[config.mk]
export PLATFORM = asap7
export DESIGN_NAME = bin_sched_ctrl
export DESIGN_NICKNAME = d
export VERILOG_FILES = /design/src/rtl/sat_ctrl_pkg.sv /design/src/rtl/phase_watchdog.sv /design/src/rtl/bin_sched_ctrl.sv
export SDC_FILE = /design/constraint.sdc
export NUM_CORES = 1
export LEC_CHECK = 0
export BUFFER_PORTS_ARGS = -buffer_cell BUFx2_ASAP7_75t_R
export CAP_MARGIN = 0
export CORE_ASPECT_RATIO = 0.7
export CORE_UTILIZATION = 50
export CORNER = TC
export CTS_CLUSTER_DIAMETER = 8
export DETAILED_ROUTE_END_ITERATION = 8
export PLACE_DENSITY = 0.71
export SYNTH_ARGS = -nofsm -noshare
export SYNTH_HDL_FRONTEND = slang
export SYNTH_SLANG_ARGS = --single-unit
export TNS_END_PERCENT = 10
[constraint.sdc]
# times in ps, capacitances in fF
create_clock -name clk -period 520 [get_ports clk]
set_clock_uncertainty 5 [all_clocks]
set_input_delay 156 -clock clk [delete_from_list [all_inputs] [get_ports clk]]
set_output_delay 156 -clock clk [all_outputs]
set_load 5 [all_outputs]
[src/rtl/sat_ctrl_pkg.sv]
`default_nettype none
// ============================================================================
// Module : sat_ctrl_pkg
// Brief  : Shared state encoding, default widths and state classification
//          helpers for the bin-scheduling SAT controller.
// Rev    : 1.0  initial release
// ============================================================================
package sat_ctrl_pkg;

  localparam int c_BIN_W_DEF = 16;
  localparam int c_CNT_W_DEF = 32;
  localparam int c_TMO_W_DEF = 20;

  typedef enum logic [3:0] {
    ST_IDLE    = 4'd0,
    ST_LOAD    = 4'd1,
    ST_BCP     = 4'd2,
    ST_DECIDE  = 4'd3,
    ST_ANALYZE = 4'd4,
    ST_BKT     = 4'd5,
    ST_UPD_SAT = 4'd6,
    ST_UPD_BKT = 4'd7,
    ST_SAT     = 4'd8,
    ST_UNSAT   = 4'd9,
    ST_ERROR   = 4'd10
  } state_e;

  // States that wait on a done_*_i handshake and are covered by the watchdog
  function automatic logic is_wait_state(input state_e s);
    logic w;
    w = 1'b0;
    case (s)
      ST_LOAD, ST_BCP, ST_DECIDE, ST_ANALYZE,
      ST_BKT, ST_UPD_SAT, ST_UPD_BKT: w = 1'b1;
      default:                        w = 1'b0;
    endcase
    return w;
  endfunction

  // States in which a new start_i is accepted
  function automatic logic is_idle_or_terminal(input state_e s);
    logic t;
    t = 1'b0;
    case (s)
      ST_IDLE, ST_SAT, ST_UNSAT, ST_ERROR: t = 1'b1;
      default:                             t = 1'b0;
    endcase
    return t;
  endfunction

endpackage
`default_nettype wire

[src/rtl/phase_watchdog.sv]
`default_nettype none
// ============================================================================
// Module : phase_watchdog
// Brief  : Cycle counter for one handshake phase. Cleared by the owner on
//          every phase change; flags expiry in the cycle in which the count
//          would step onto its terminal value (2^TMO_W-1).
// Rev    : 1.0  initial release
// ============================================================================
module phase_watchdog #(
  parameter int TMO_W = 20
) (
  input  logic clk,
  input  logic rst,
  input  logic clear_i,
  output logic expire_o
);

  localparam logic [TMO_W-1:0] c_ONE  = TMO_W'(1);
  localparam logic [TMO_W-1:0] c_TERM = {TMO_W{1'b1}};

  logic [TMO_W-1:0] cnt_q;
  logic [TMO_W-1:0] cnt_d;

  // Restart on clear, otherwise advance and park at the terminal value
  always_comb begin
    cnt_d = cnt_q;
    if (clear_i) begin
      cnt_d = '0;
    end else if (cnt_q != c_TERM) begin
      cnt_d = cnt_q + c_ONE;
    end
  end

  // Count register, synchronous active-low reset
  always_ff @(posedge clk) begin
    if (!rst) begin
      cnt_q <= '0;
    end else begin
      cnt_q <= cnt_d;
    end
  end

  // Depends on the registered count only, so the owner may feed its
  // next-state decision back into clear_i without forming a loop.
  assign expire_o = (cnt_q == (c_TERM - c_ONE));

endmodule
`default_nettype wire

[src/rtl/bin_sched_ctrl.sv]
`default_nettype none
// ============================================================================
// Module : bin_sched_ctrl
// Brief  : Top-level scheduler of a bin-partitioned SAT solve. Sequences
//          load / BCP / decision / conflict analysis / backtrack / write-back
//          phases through pulse-and-done handshakes, tracks consecutive
//          satisfied bins and counts conflicts. A phase watchdog forces
//          ERROR when a handshake stalls.
// Rev    : 1.0  initial release
// ============================================================================
module bin_sched_ctrl
  import sat_ctrl_pkg::*;
#(
  parameter int BIN_W = c_BIN_W_DEF,
  parameter int CNT_W = c_CNT_W_DEF,
  parameter int TMO_W = c_TMO_W_DEF
) (
  input  logic             clk,
  input  logic             rst,
  input  logic             start_i,
  input  logic [BIN_W-1:0] total_bin_num_i,
  output logic             done_o,
  output logic             sat_o,
  output logic             unsat_o,
  output logic             error_o,
  output logic             start_load_o,
  output logic [BIN_W-1:0] load_bin_num_o,
  input  logic             done_load_i,
  output logic             start_bcp_o,
  input  logic             done_bcp_i,
  input  logic             conflict_i,
  output logic             start_decision_o,
  input  logic             done_decision_i,
  input  logic             all_assigned_i,
  output logic             start_analyze_o,
  input  logic             done_analyze_i,
  input  logic [BIN_W-1:0] bkt_bin_num_i,
  input  logic             global_unsat_i,
  output logic             start_backtrack_o,
  input  logic             done_backtrack_i,
  output logic             start_update_o,
  input  logic             done_update_i,
  output logic [CNT_W-1:0] conflict_cnt_o
);

  localparam logic [BIN_W-1:0] c_BIN_ONE = BIN_W'(1);
  localparam logic [CNT_W-1:0] c_CNT_ONE = CNT_W'(1);
  localparam logic [CNT_W-1:0] c_CNT_MAX = {CNT_W{1'b1}};

  state_e           state_q,   state_d;
  logic             first_q,   first_d;
  logic [BIN_W-1:0] bin_q,     bin_d;
  logic [BIN_W-1:0] sat_run_q, sat_run_d;
  logic [BIN_W-1:0] total_q,   total_d;
  logic [BIN_W-1:0] tgt_q,     tgt_d;
  logic [CNT_W-1:0] cnt_q,     cnt_d;

  logic             w_live;
  logic             w_wd_clear;
  logic             w_wd_expire;
  logic             w_pulse_en;
  logic [BIN_W-1:0] w_sat_run_inc;

  // The entry cycle of a phase carries the start pulse; done is only
  // honoured from the following cycle onwards.
  assign w_live        = ~first_q;
  assign w_sat_run_inc = sat_run_q + c_BIN_ONE;

  // Next-state and datapath updates for every phase
  always_comb begin
    state_d   = state_q;
    bin_d     = bin_q;
    sat_run_d = sat_run_q;
    total_d   = total_q;
    tgt_d     = tgt_q;
    cnt_d     = cnt_q;

    case (state_q)
      ST_IDLE, ST_SAT, ST_UNSAT, ST_ERROR: begin
        if (start_i) begin
          total_d   = total_bin_num_i;
          bin_d     = '0;
          sat_run_d = '0;
          tgt_d     = '0;
          cnt_d     = '0;
          state_d   = (total_bin_num_i == '0) ? ST_SAT : ST_LOAD;
        end
      end
      ST_LOAD: begin
        if (w_live && done_load_i) begin
          state_d = ST_BCP;
        end
      end
      ST_BCP: begin
        if (w_live && done_bcp_i) begin
          if (conflict_i) begin
            state_d = ST_ANALYZE;
            if (cnt_q != c_CNT_MAX) begin
              cnt_d = cnt_q + c_CNT_ONE;
            end
          end else begin
            state_d = ST_DECIDE;
          end
        end
      end
      ST_DECIDE: begin
        if (w_live && done_decision_i) begin
          state_d = all_assigned_i ? ST_UPD_SAT : ST_BCP;
        end
      end
      ST_ANALYZE: begin
        if (w_live && done_analyze_i) begin
          if (global_unsat_i) begin
            state_d = ST_UNSAT;
          end else begin
            tgt_d   = bkt_bin_num_i;
            state_d = (bkt_bin_num_i == bin_q) ? ST_BKT : ST_UPD_BKT;
          end
        end
      end
      ST_BKT: begin
        if (w_live && done_backtrack_i) begin
          sat_run_d = '0;
          state_d   = ST_BCP;
        end
      end
      ST_UPD_SAT: begin
        if (w_live && done_update_i) begin
          sat_run_d = w_sat_run_inc;
          if (w_sat_run_inc == total_q) begin
            state_d = ST_SAT;
          end else begin
            bin_d   = (bin_q == (total_q - c_BIN_ONE)) ? '0 : (bin_q + c_BIN_ONE);
            state_d = ST_LOAD;
          end
        end
      end
      ST_UPD_BKT: begin
        if (w_live && done_update_i) begin
          if (tgt_q >= total_q) begin
            state_d = ST_ERROR;
          end else begin
            bin_d     = tgt_q;
            sat_run_d = '0;
            state_d   = ST_LOAD;
          end
        end
      end
      default: begin
        state_d = ST_IDLE;
      end
    endcase

    // A stalled handshake overrides whatever the phase would have done
    if (w_wd_expire && is_wait_state(state_q)) begin
      state_d = ST_ERROR;
    end

    first_d = (state_d != state_q);
  end

  // State and datapath registers, synchronous active-low reset
  always_ff @(posedge clk) begin
    if (!rst) begin
      state_q   <= ST_IDLE;
      first_q   <= 1'b0;
      bin_q     <= '0;
      sat_run_q <= '0;
      total_q   <= '0;
      tgt_q     <= '0;
      cnt_q     <= '0;
    end else begin
      state_q   <= state_d;
      first_q   <= first_d;
      bin_q     <= bin_d;
      sat_run_q <= sat_run_d;
      total_q   <= total_d;
      tgt_q     <= tgt_d;
      cnt_q     <= cnt_d;
    end
  end

  // Restart the phase timer on every state change and keep it idle
  // outside the handshake states.
  assign w_wd_clear = (state_d != state_q) || !is_wait_state(state_q);

  phase_watchdog #(
    .TMO_W (TMO_W)
  ) u_phase_watchdog (
    .clk      (clk),
    .rst      (rst),
    .clear_i  (w_wd_clear),
    .expire_o (w_wd_expire)
  );

  // Pulses are suppressed while reset is held so none leak from a phase
  // that is being aborted.
  assign w_pulse_en        = first_q & rst;
  assign start_load_o      = w_pulse_en & (state_q == ST_LOAD);
  assign start_bcp_o       = w_pulse_en & (state_q == ST_BCP);
  assign start_decision_o  = w_pulse_en & (state_q == ST_DECIDE);
  assign start_analyze_o   = w_pulse_en & (state_q == ST_ANALYZE);
  assign start_backtrack_o = w_pulse_en & (state_q == ST_BKT);
  assign start_update_o    = w_pulse_en & ((state_q == ST_UPD_SAT) | (state_q == ST_UPD_BKT));

  assign sat_o          = (state_q == ST_SAT);
  assign unsat_o        = (state_q == ST_UNSAT);
  assign error_o        = (state_q == ST_ERROR);
  assign done_o         = sat_o | unsat_o | error_o;
  assign load_bin_num_o = bin_q;
  assign conflict_cnt_o = cnt_q;

endmodule
`default_nettype wire

### After elaboration in Yosys (flattened, before gate mapping)

Index checks and enable logic that the tools add are counted.

* register bits after elaboration: 121
* bits in latches: 0
* memory bits (writable): 0
* memory bits (read-only): 0
* input port bits: 44
* output and inout port bits: 58
* word-level logic and storage cells: 115
* memories kept: 0

* add/sub/neg operators: 5
* multiply operators: 0
* divide/modulo/power cells: 0
* order comparisons: 1
* equal/unequal tests: 28
* shift operators: 0
* mux-type cells: 38
* bitwise operators: 12
* reduce and logical (&&, ||, !) cells: 23

Operator list (number)
* 2-to-1 mux 16 bit: 12
* 2-to-1 mux 32 bit: 4
* case mux 16 bit (4 select lines): 1
* case mux 32 bit (2 select lines): 1
* 2-to-1 mux 4 bit: 13
* == test 16 bit: 3
* case mux 16 bit (3 select lines): 1
* adder 16 x 1 -> 16 bit (second input constant): 2
* adder 32 x 1 -> 32 bit (second input constant): 1
* != test 32 bit (second input constant): 1
* case mux 16 bit (2 select lines): 1
* case mux 4 bit (8 select lines): 1
* != test 2 bit (second input constant): 11
* adder 20 x 1 -> 20 bit (second input constant): 1
* == test 20 bit (second input constant): 1
* != test 20 bit (second input constant): 1
* == test 4 x 3 -> 1 bit (second input constant): 4
* greater-or-equal comparator 16 bit: 1
* logical NOT 16 bit: 1
* subtractor 16 x 1 -> 16 bit (second input constant): 1
* == test 4 bit (second input constant): 3
* AND reduction 6 bit: 2
* == test 4 x 2 -> 1 bit (second input constant): 2
* bitwise AND 1 bit: 7
* 20 further kinds: 31

### Depth between registers and ports, before layout

Gate-level depths: netlist (run 1).

* depth after elaboration: 9
* depth in mapped cells: 13

### Cells and area by module

Synthesis (run 1) repeated with hierarchy kept, for this count alone.

* cells, all modules: 1032
* area, all modules: 123.434 µm²

Modules (own cells, without submodules)
* bin_sched_ctrl: instances 1, cells an instance 937, area an instance 109.612 µm²
* phase_watchdog: instances 1, cells an instance 95, area an instance 13.822 µm²

### Least setup slack after synthesis (run 1)

No wires, ideal clock.

* kind: input to register
* start: input port start_i
* end: register u_phase_watchdog.cnt_q[15]
* arrival: 490.3 ps
* required time: 508.2 ps
* setup slack: 17.9 ps
* stages on the path: 11
* buffers on the path: 2
* path through: BUFx2 -> INVx1 -> OR5x1 -> OR5x1 -> AO21x1 -> NAND3x1 -> AOI221x1 -> OR3x1 -> AND5x2 -> BUFx12f -> OA211x2

* longest elaborated chain between the ends: 6

Ends and longest elaborated chain
* from (decl): line bin_sched_ctrl.sv:20 `input logic start_i,`
* 2-to-1 mux 4 bit: line bin_sched_ctrl.sv:80 `if (start_i) begin`
* case mux 4 bit (8 select lines): line bin_sched_ctrl.sv:78 `case (state_q)`
* 2-to-1 mux 4 bit: line bin_sched_ctrl.sv:155 `if (w_wd_expire && is_wait_state(state_q)) begin`
* != test 4 bit: line bin_sched_ctrl.sv:185 `assign w_wd_clear = (state_d != state_q) || !is_wait_state(state_q);`
* logical OR 1 bit: line bin_sched_ctrl.sv:185
* OR reduction 2 bit (no source line)
* to (signal assigned): line phase_watchdog.sv:39 `cnt_q <= cnt_d;`
* to (decl): line phase_watchdog.sv:21 `logic [TMO_W-1:0] cnt_q;`

No other way between the ends.
A chain may end at the register's enable or synchronous reset.

### Worst setup path in the final report (run 1)

* start: register state_q[1]
* end: output port start_bcp_o

* longest elaborated chain between the ends: 2

Ends and longest elaborated chain
* from (decl): line bin_sched_ctrl.sv:50 `state_e state_q, state_d;`
* from (signal assigned): line bin_sched_ctrl.sv:173 `state_q <= state_d;`
* == test 4 x 2 -> 1 bit: line bin_sched_ctrl.sv:200 `assign start_bcp_o = w_pulse_en & (state_q == ST_BCP);`
* bitwise AND 1 bit: line bin_sched_ctrl.sv:200
* to (decl): line bin_sched_ctrl.sv:29 `output logic start_bcp_o,`

No other way between the ends.

==> results of run 1 <==
final cells by class:
cell class | instances | area (µm²) | area share
clock inverter | 4 | 0.292 | 0.00202
tap | 100 | 2.92 | 0.0202
multi-input combinational | 774 | 85.3 | 0.589
sequential | 121 | 35.3 | 0.244
clock buffer | 27 | 5.03 | 0.0348
timing repair buffer | 141 | 11.0 | 0.0763
inverter | 111 | 4.86 | 0.0336
routing by layer:
metal  global-route usage  part of all wire  vias up
M4                 0.0347              0.11       90
M6                      0                 0        0
M3                  0.182              0.41      722
M7                      0                 0        -
M2                  0.307              0.45     5728
M1                      -                 -     4020
M5                 0.0222             0.025        0
logic make-up (layout without fill, tap and decap cells):
logic type | count (synthesis) | after routing | share of synthesized area
AND/OR/NAND/NOR | 435 | 435 | 0.327
buffers and inverters | 190 | 283 | 0.0900
XOR/XNOR | 61 | 61 | 0.0741
flip-flops | 121 | 121 | 0.266
AO/OA/AOI/OAI | 278 | 278 | 0.243
power by group through the flow:
stage	Combinational, mW	Sequential, mW	Clock (mW)
2_1_floorplan	0.361	0.322	0
3_3_place_gp	0.384	0.340	0
3_5_place_dp	0.385	0.340	0
4_1_cts	0.386	0.331	0.319
5_1_grt	0.402	0.333	0.329
6_report	0.388	0.332	0.317
per-stage QoR:
step | area [µm²] | instances | TNS [ps] | hold slack (ps) | power, mW
5_1_grt | 145 | 1278 | 0 | 67.8 | 1.06
3_5_place_dp | 139 | 1247 | -248 | 64.8 | 0.724
3_3_place_gp | 139 | 1247 | -190 | 63.9 | 0.723
2_1_floorplan | 133 | 1085 | 0 | 62.3 | 0.683
4_1_cts | 145 | 1278 | 0 | 65.1 | 1.04
6_report | 145 | 1278 | 0 | 64.6 | 1.04
synthesized netlist by cell type (all sizes together):
cell type / instances / area share
NOR2: 62 / 0.041
DFFHQN: 121 / 0.27
INV: 111 / 0.037
OR2: 28 / 0.019
NAND2: 67 / 0.044
AOI211: 6 / 0.0079
AO21: 55 / 0.036
OA33: 2 / 0.0022
OAI22: 4 / 0.0044
OR3: 62 / 0.041
AOI21: 19 / 0.017
AND5: 12 / 0.016
AOI22: 3 / 0.0033
AO31: 1 / 0.0018
AO32: 8 / 0.0070
NOR3: 9 / 0.011
AO221: 16 / 0.018
OR4: 34 / 0.026
XOR2: 17 / 0.021
BUF: 79 / 0.053
OA211: 49 / 0.043
NAND3: 4 / 0.0048
XNOR2: 44 / 0.053
OA21: 73 / 0.056
OAI21: 19 / 0.017
OA222: 2 / 0.0026
OA22: 1 / 0.0011
AO22: 10 / 0.0099
AND4: 27 / 0.021
AO211: 2 / 0.0035
OR5: 17 / 0.015
AND2: 38 / 0.028
AO222: 1 / 0.0013
AND3: 75 / 0.059
AOI221: 4 / 0.0062
OA31: 3 / 0.0050
path summary, 6_finish.rpt:
path | startpoint | end | slack, ps | cells past startpoint
hold / removal | conflict_cnt_o[5]$_SDFFE_PN0P_ | conflict_cnt_o[5]$_SDFFE_PN0P_ | 65 | 2
setup / recovery | state_q[1]$_SDFF_PN0_ | start_bcp_o | 20 | 4
setup reg to reg | conflict_cnt_o[0]$_SDFFE_PN0P_ | conflict_cnt_o[27]$_SDFFE_PN0P_ | 24 | 9
hold reg to reg | conflict_cnt_o[5]$_SDFFE_PN0P_ | conflict_cnt_o[5]$_SDFFE_PN0P_ | 65 | 2
tightest hold or removal path: cells and delay by family, from the launching register on:
family	cells	cell delay (ps)
flip-flops	1	54
AO/OA/AOI/OAI	2	29
state kept, by name, indices dropped and copies added (netlist names):
signal	count
conflict_cnt_o	32
u_phase_watchdog.cnt_q	20
load_bin_num_o	16
sat_run_q	16
tgt_q	16
total_q	16
state_q	4
first_q	1
==> metrics.md, run 1 <==
| Metric | Value |
|---|---|
| Fin crit period | `approximately 500 ps` |
| Share of layout cells above drive strength 1 | `0.384` |
| Syn Area/Cell | `0.122 µm²` |
| Via count | `~11000` |
| Setup violators final | `0` |
| Clk root buf | `BUFx4` |
| Site Rows | `50` |
| Synth cell types | `52` |
| Sequential-to-total area share from yosys stat | `0.266` |
| Sw frac | `0.338` |
| DRC | `0` |
| Worst setup path class | `reg -> out` |
| Clock-pin transition on the worst setup and hold timing paths | `14 ps` |
| Pre-CTS setup slack | `-19.1 ps` |
| Max VDD drop | `2.57 mV` |
| Commonest non-fill, non-tap cell in the layout | `DFFHQNx1` |
| CP max-delay cell | `DFFHQNx1` |
| CTS tree | `done` |
| Mapped Cells | `around 1100` |
| Post-CTS setup buffers | `0` |
| GP Congestion | `0.605` |
| Sequential share of power | `0.320` |
| Final Net Count | `~1200` |
| Outcome | `finished clean` |
| Routed length per placed instance | `2.44 µm` |
| Setup ws final | `around 20 ps` |
| Power Internal | `approximately 690 µW` |
| Starting density of the core | `0.506` |
| Max stage delay on crit path | `75 ps` |
| Buffers & Inverters on Critical Path | `2` |
| Clk sinks | `about 120` |
| Commonest non-fill, non-tap cells in the layout | `121 x DFFHQNx1, 111 x INVx1, 105 x BUFx2, 73 x OA21x2, 67 x NAND2x1` |
| Worst-skew pair later-pin latency | `85 ps` |
| Htree depth | `4` |
| Pleak | `138 nW` |
| Iter 0 DRT Violations | `343` |
| Comb pwr share | `0.374` |
| Slew at the pin with the worst max-slew slack | `167 ps` |
| Post-synthesis cell area | `between 100 and 150 µm²` |
| Largest delay share family, worst path | `simple AND/OR/NAND/NOR gates` |
| Worst Path Max Fanout | `9` |
| Worst setup SP type | `flip-flop` |
| Post-cts hold buffer count | `0` |
| Die Height | `~16 µm` |
| CP endpoint kind | `output port` |
| Post-DRT Antenna Nets | `0` |
| Largest net degree at the start of global routing | `94` |
| Synthesized flop and latch total | `121` |
| Synthesis warning total | `1` |
| Core area | `262 µm²` |
| Gr usage total | `0.111` |
| Pwr/cell area | `7170 nW/µm²` |
| Hold WC Path Type | `reg -> reg` |
| Max cap viols | `0` |
| Period utilization | `0.962` |
| Die W | `21.5 µm` |
| M3 Wirelength | `about 1300 µm` |
| TritonCTS Buffers | `17` |
| RSZ-0062 raised after global routing | `false` |
| Vias in the first global route | `8946` |
| Layout fillers | `1416` |
| M2 WL | `1410 µm` |
| WL M4 | `345 µm` |
| Arr. time, crit path | `339 ps` |
| # port buffers | `101` |
| Final core occ | `0.553` |
| Req. time, crit path | `roughly 360 ps` |
| Die ar. | `about 340 µm²` |
| Final Hold Viols | `0` |
| Critical Path, Cell by Cell | `INVx1 -> AND4x1 -> AND2x2 -> BUFx2` |
| Sw Pwr | `between 300 and 400 µW` |
| 1st-pass router iterations | `4` |
| Routed wire length | `3120 µm` |
| Fin. max-slew vios | `0` |
| Layout area overhead | `9.21%` |
| Clk network pwr share | `0.306` |
| Detailed Place HPWL | `roughly 2300 µm` |
| N_diodes | `0` |
| PostCTS Resize Cnt | `0` |
| Max Fclk | `2000 MHz` |
| GRT overflow | `0` |
| I/O Pins | `102` |
| Number of buffers on the longest clock path | `2` |
| Max transition margin | `0.478` |
| Global-route wire length before repair | `around 4800 µm` |
| Vias/cell | `8.26` |
| Syn Nets | `~1100` |
Note: power is estimated with default switching activity, not from simulation.
==> run 2, diff against run 1 <==
- CTS_BUF_LIST: unset -> BUFx4_ASAP7_75t_R BUFx8_ASAP7_75t_R BUFx16f_ASAP7_75t_R
- HOLD_SLACK_MARGIN: unset -> 5.0
- PLACE_DENSITY: 0.71 -> 0.77
==> run 2 against run 1 <==
  * Design area grew 1.0%
  * Clock power grew 23%
  * Sequential power is essentially flat
  * Critical path depth grew 5
  * Count of clock-buffer cells in the layout shrank 3
  * Maximum frequency shrank 0.58%
  * Sequential share of layout area shrank 0.23 points
  * Die area is the same
  * Sequential cell count is the same
  * Hold slack gained 0.24 ps
  * Combinational power is essentially flat
  * Final cell count is essentially flat
  * Critical path type is now reg -> reg
  * Critical endpoint is now load_bin_num_o[11]$_SDFFE_PN0P_
  * Highest routed layer unchanged
==> metrics.md, run 2 (synthesized netlist as in run 1, its figures left out) <==
| Metric | Value |
|---|---|
| Fin. max-slew vios | `0` |
| Post-DRT Antenna Nets | `0` |
| Max layer used | `M5` |
| Max cap viols | `0` |
| Commonest non-fill, non-tap cell in the layout | `DFFHQNx1` |
| HP Start | `conflict_cnt_o[5]$_SDFFE_PN0P_` |
| Post-cts hold buffer count | `0` |
| Buffers & Inverters on Critical Path | `0` |
| Setup violators final | `0` |
| GRT overflow | `0` |
| Power, Total | `~1.1 mW` |
| Sequential share of power | `0.299` |
| Worst Path Max Fanout | `20` |
| Iter 0 DRT Violations | `257` |
| Vias/cell | `8.38` |
| WHS Endpoint | `conflict_cnt_o[5]$_SDFFE_PN0P_` |
| Via count | `10700` |
| Max stage delay on crit path | `79 ps` |
| Layout fillers | `1328` |
| Site Rows | `50` |
| Outcome | `finished clean` |
| Worst setup path class | `reg -> reg` |
| Pwr/cell area | `7620 nW/µm²` |
| Req. time, crit path | `608 ps` |
| Die W | `21.5 µm` |
| Routed length per placed instance | `2.45 µm` |
| Clk sinks | `121` |
| Final Net Count | `approximately 1200` |
| Arr. time, crit path | `591 ps` |
| Htree depth | `4` |
| Number of buffers on the longest clock path | `2` |
| Slew at the pin with the worst max-slew slack | `~160 ps` |
| Max Fclk | `1990 MHz` |
| Largest delay share family, worst path | `simple AND/OR/NAND/NOR gates` |
| R2R Path End | `load_bin_num_o[11]$_SDFFE_PN0P_` |
| Clock-pin transition on the worst setup and hold timing paths | `13 ps` |
| CTS tree | `done` |
| GP Congestion | `0.615` |
| R2R Setup Slk | `17 ps` |
| Clk network pwr share | `0.350` |
| Worst flop-to-flop path startpoint | `sat_run_q[0]$_SDFFE_PN0P_` |
| M3 Wirelength | `1310 µm` |
| # port buffers | `101` |
| RSZ-0062 raised after global routing | `false` |
| Detailed Place HPWL | `2330 µm` |
| TritonCTS Buffers | `17` |
| Max transition margin | `0.486` |
| Largest net degree at the start of global routing | `94` |
| Die ar. | `roughly 340 µm²` |
| Worst setup SP type | `flip-flop` |
| Fin crit period | `503 ps` |
| Max VDD drop | `3.31 mV` |
| Global-route wire length before repair | `4800 µm` |
| Pleak | `141 nW` |
| Commonest non-fill, non-tap cells in the layout | `119 x DFFHQNx1, 108 x INVx1, 101 x BUFx2, 73 x OA21x2, 67 x NAND2x1` |
| Comb pwr share | `0.351` |
| Core area | `262 µm²` |
| Power Internal | `746 µW` |
| Vias in the first global route | `9184` |
| Period utilization | `0.967` |
| Sw frac | `0.330` |
| N_diodes | `0` |
| Hold WC Path Type | `reg -> reg` |
| Routed wire length | `3130 µm` |
| Final Hold Viols | `0` |
| Share of layout cells above drive strength 1 | `0.388` |
| Worst-skew pair later-pin latency | `about 110 ps` |
| CP max-delay cell | `OAI21x1` |
| Critical Path, Cell by Cell | `OR4x1 -> OR3x1 -> OR3x2 -> XNOR2x1 -> AND5x2 -> NAND2x1 -> OAI21x1 -> AO221x1 -> AND4x1` |
| Clk root buf | `BUFx4` |
| WL M4 | `419 µm` |
| Post-CTS setup buffers | `0` |
| Gr usage total | `0.113` |
| Max reg flops | `32` |
| Die Height | `15.6 µm` |
| M2 WL | `1320 µm` |
| Sw Pwr | `around 370 µW` |
| Starting density of the core | `0.506` |
| Design Area, Final | `146 µm²` |
| DRC | `0` |
| Hold slack | `between 60 and 70 ps` |
| Hold path depth | `2` |
| Placed inst area | `around 140 µm²` |
| 1st-pass router iterations | `4` |
| I/O Pins | `a little over 100` |
| Layout area overhead | `10.3%` |
| CP endpoint kind | `flip-flop` |
| Worst R2R Path Depth | `9` |
## run 2: power by group through the flow
stage | combinational, mW | clock [mW] | sequential, mW
6_report | 0.391 | 0.390 | 0.333
5_1_grt | 0.406 | 0.403 | 0.334
4_1_cts | 0.389 | 0.392 | 0.332
3_5_place_dp | 0.387 | 0 | 0.339
3_3_place_gp | 0.385 | 0 | 0.339
2_1_floorplan | 0.361 | 0 | 0.322
## run 2: what timing repair did
item | in CTS | in global routing
setup endpoints to repair | 2 | 3
gates resized for setup | 2 | 5
gates cloned | 0 | 0
## run 2: final cells by class
cell class                      count  area (µm²)  share of cell area
Multi-Input combinational cell    774        85.3               0.583
Sequential cell                   121        35.3               0.242
Timing Repair Buffer              141        11.1              0.0757
Clock buffer                       24        6.17              0.0422
Inverter                          111        4.91              0.0336
Tap cell                          100        2.92              0.0199
Clock inverter                      8       0.525             0.00359
## run 2: worst max path at each step
| stage | end | startpoint | slack (ps) | cells past startpoint |
|---|---|---|---|---|
| floorplan | u_phase_watchdog.cnt_q[15]$_SDFFE_PP0P_ | start_i | 18 | 11 |
| global placement | u_phase_watchdog.cnt_q[10]$_SDFFE_PP0P_ | bkt_bin_num_i[8] | -18 | 11 |
| detailed placement | u_phase_watchdog.cnt_q[8]$_SDFFE_PP0P_ | bkt_bin_num_i[8] | -20 | 11 |
| CTS | start_update_o | state_q[1]$_SDFF_PN0_ | 1 | 5 |
| global route | start_analyze_o | state_q[2]$_SDFF_PN0_ | 3 | 5 |
| finish | load_bin_num_o[11]$_SDFFE_PN0P_ | sat_run_q[0]$_SDFFE_PN0P_ | 17 | 9 |
## run 2: metrics by stage
stage | cells | utilization | setup slack, ps | setup TNS, ps
3_3_place_gp | 1247 | 0.533 | -17.7 | -226
3_5_place_dp | 1247 | 0.533 | -19.7 | -268
6_report | 1279 | 0.559 | 17.0 | 0
5_1_grt | 1279 | 0.559 | 3.34 | 0
2_1_floorplan | 1085 | - | 17.9 | 0
4_1_cts | 1279 | 0.558 | 1.37 | 0
## run 2: routing by layer
layer  vias up  GRT usage
M1        4022          -
M2        5726      0.305
M3         862      0.191
M4         111     0.0350
M5           0     0.0223
M6           0          0
M7           -          0
## run 2: worst register-to-register path, stage delays in order (launching register included)
cell      delay, ps
DFFHQNx1         70
OR4x1            60
OR3x1            58
OR3x2            52
XNOR2x1          20
AND5x2           43
NAND2x1          21
OAI21x1          79
AO221x1          52
AND4x1           30
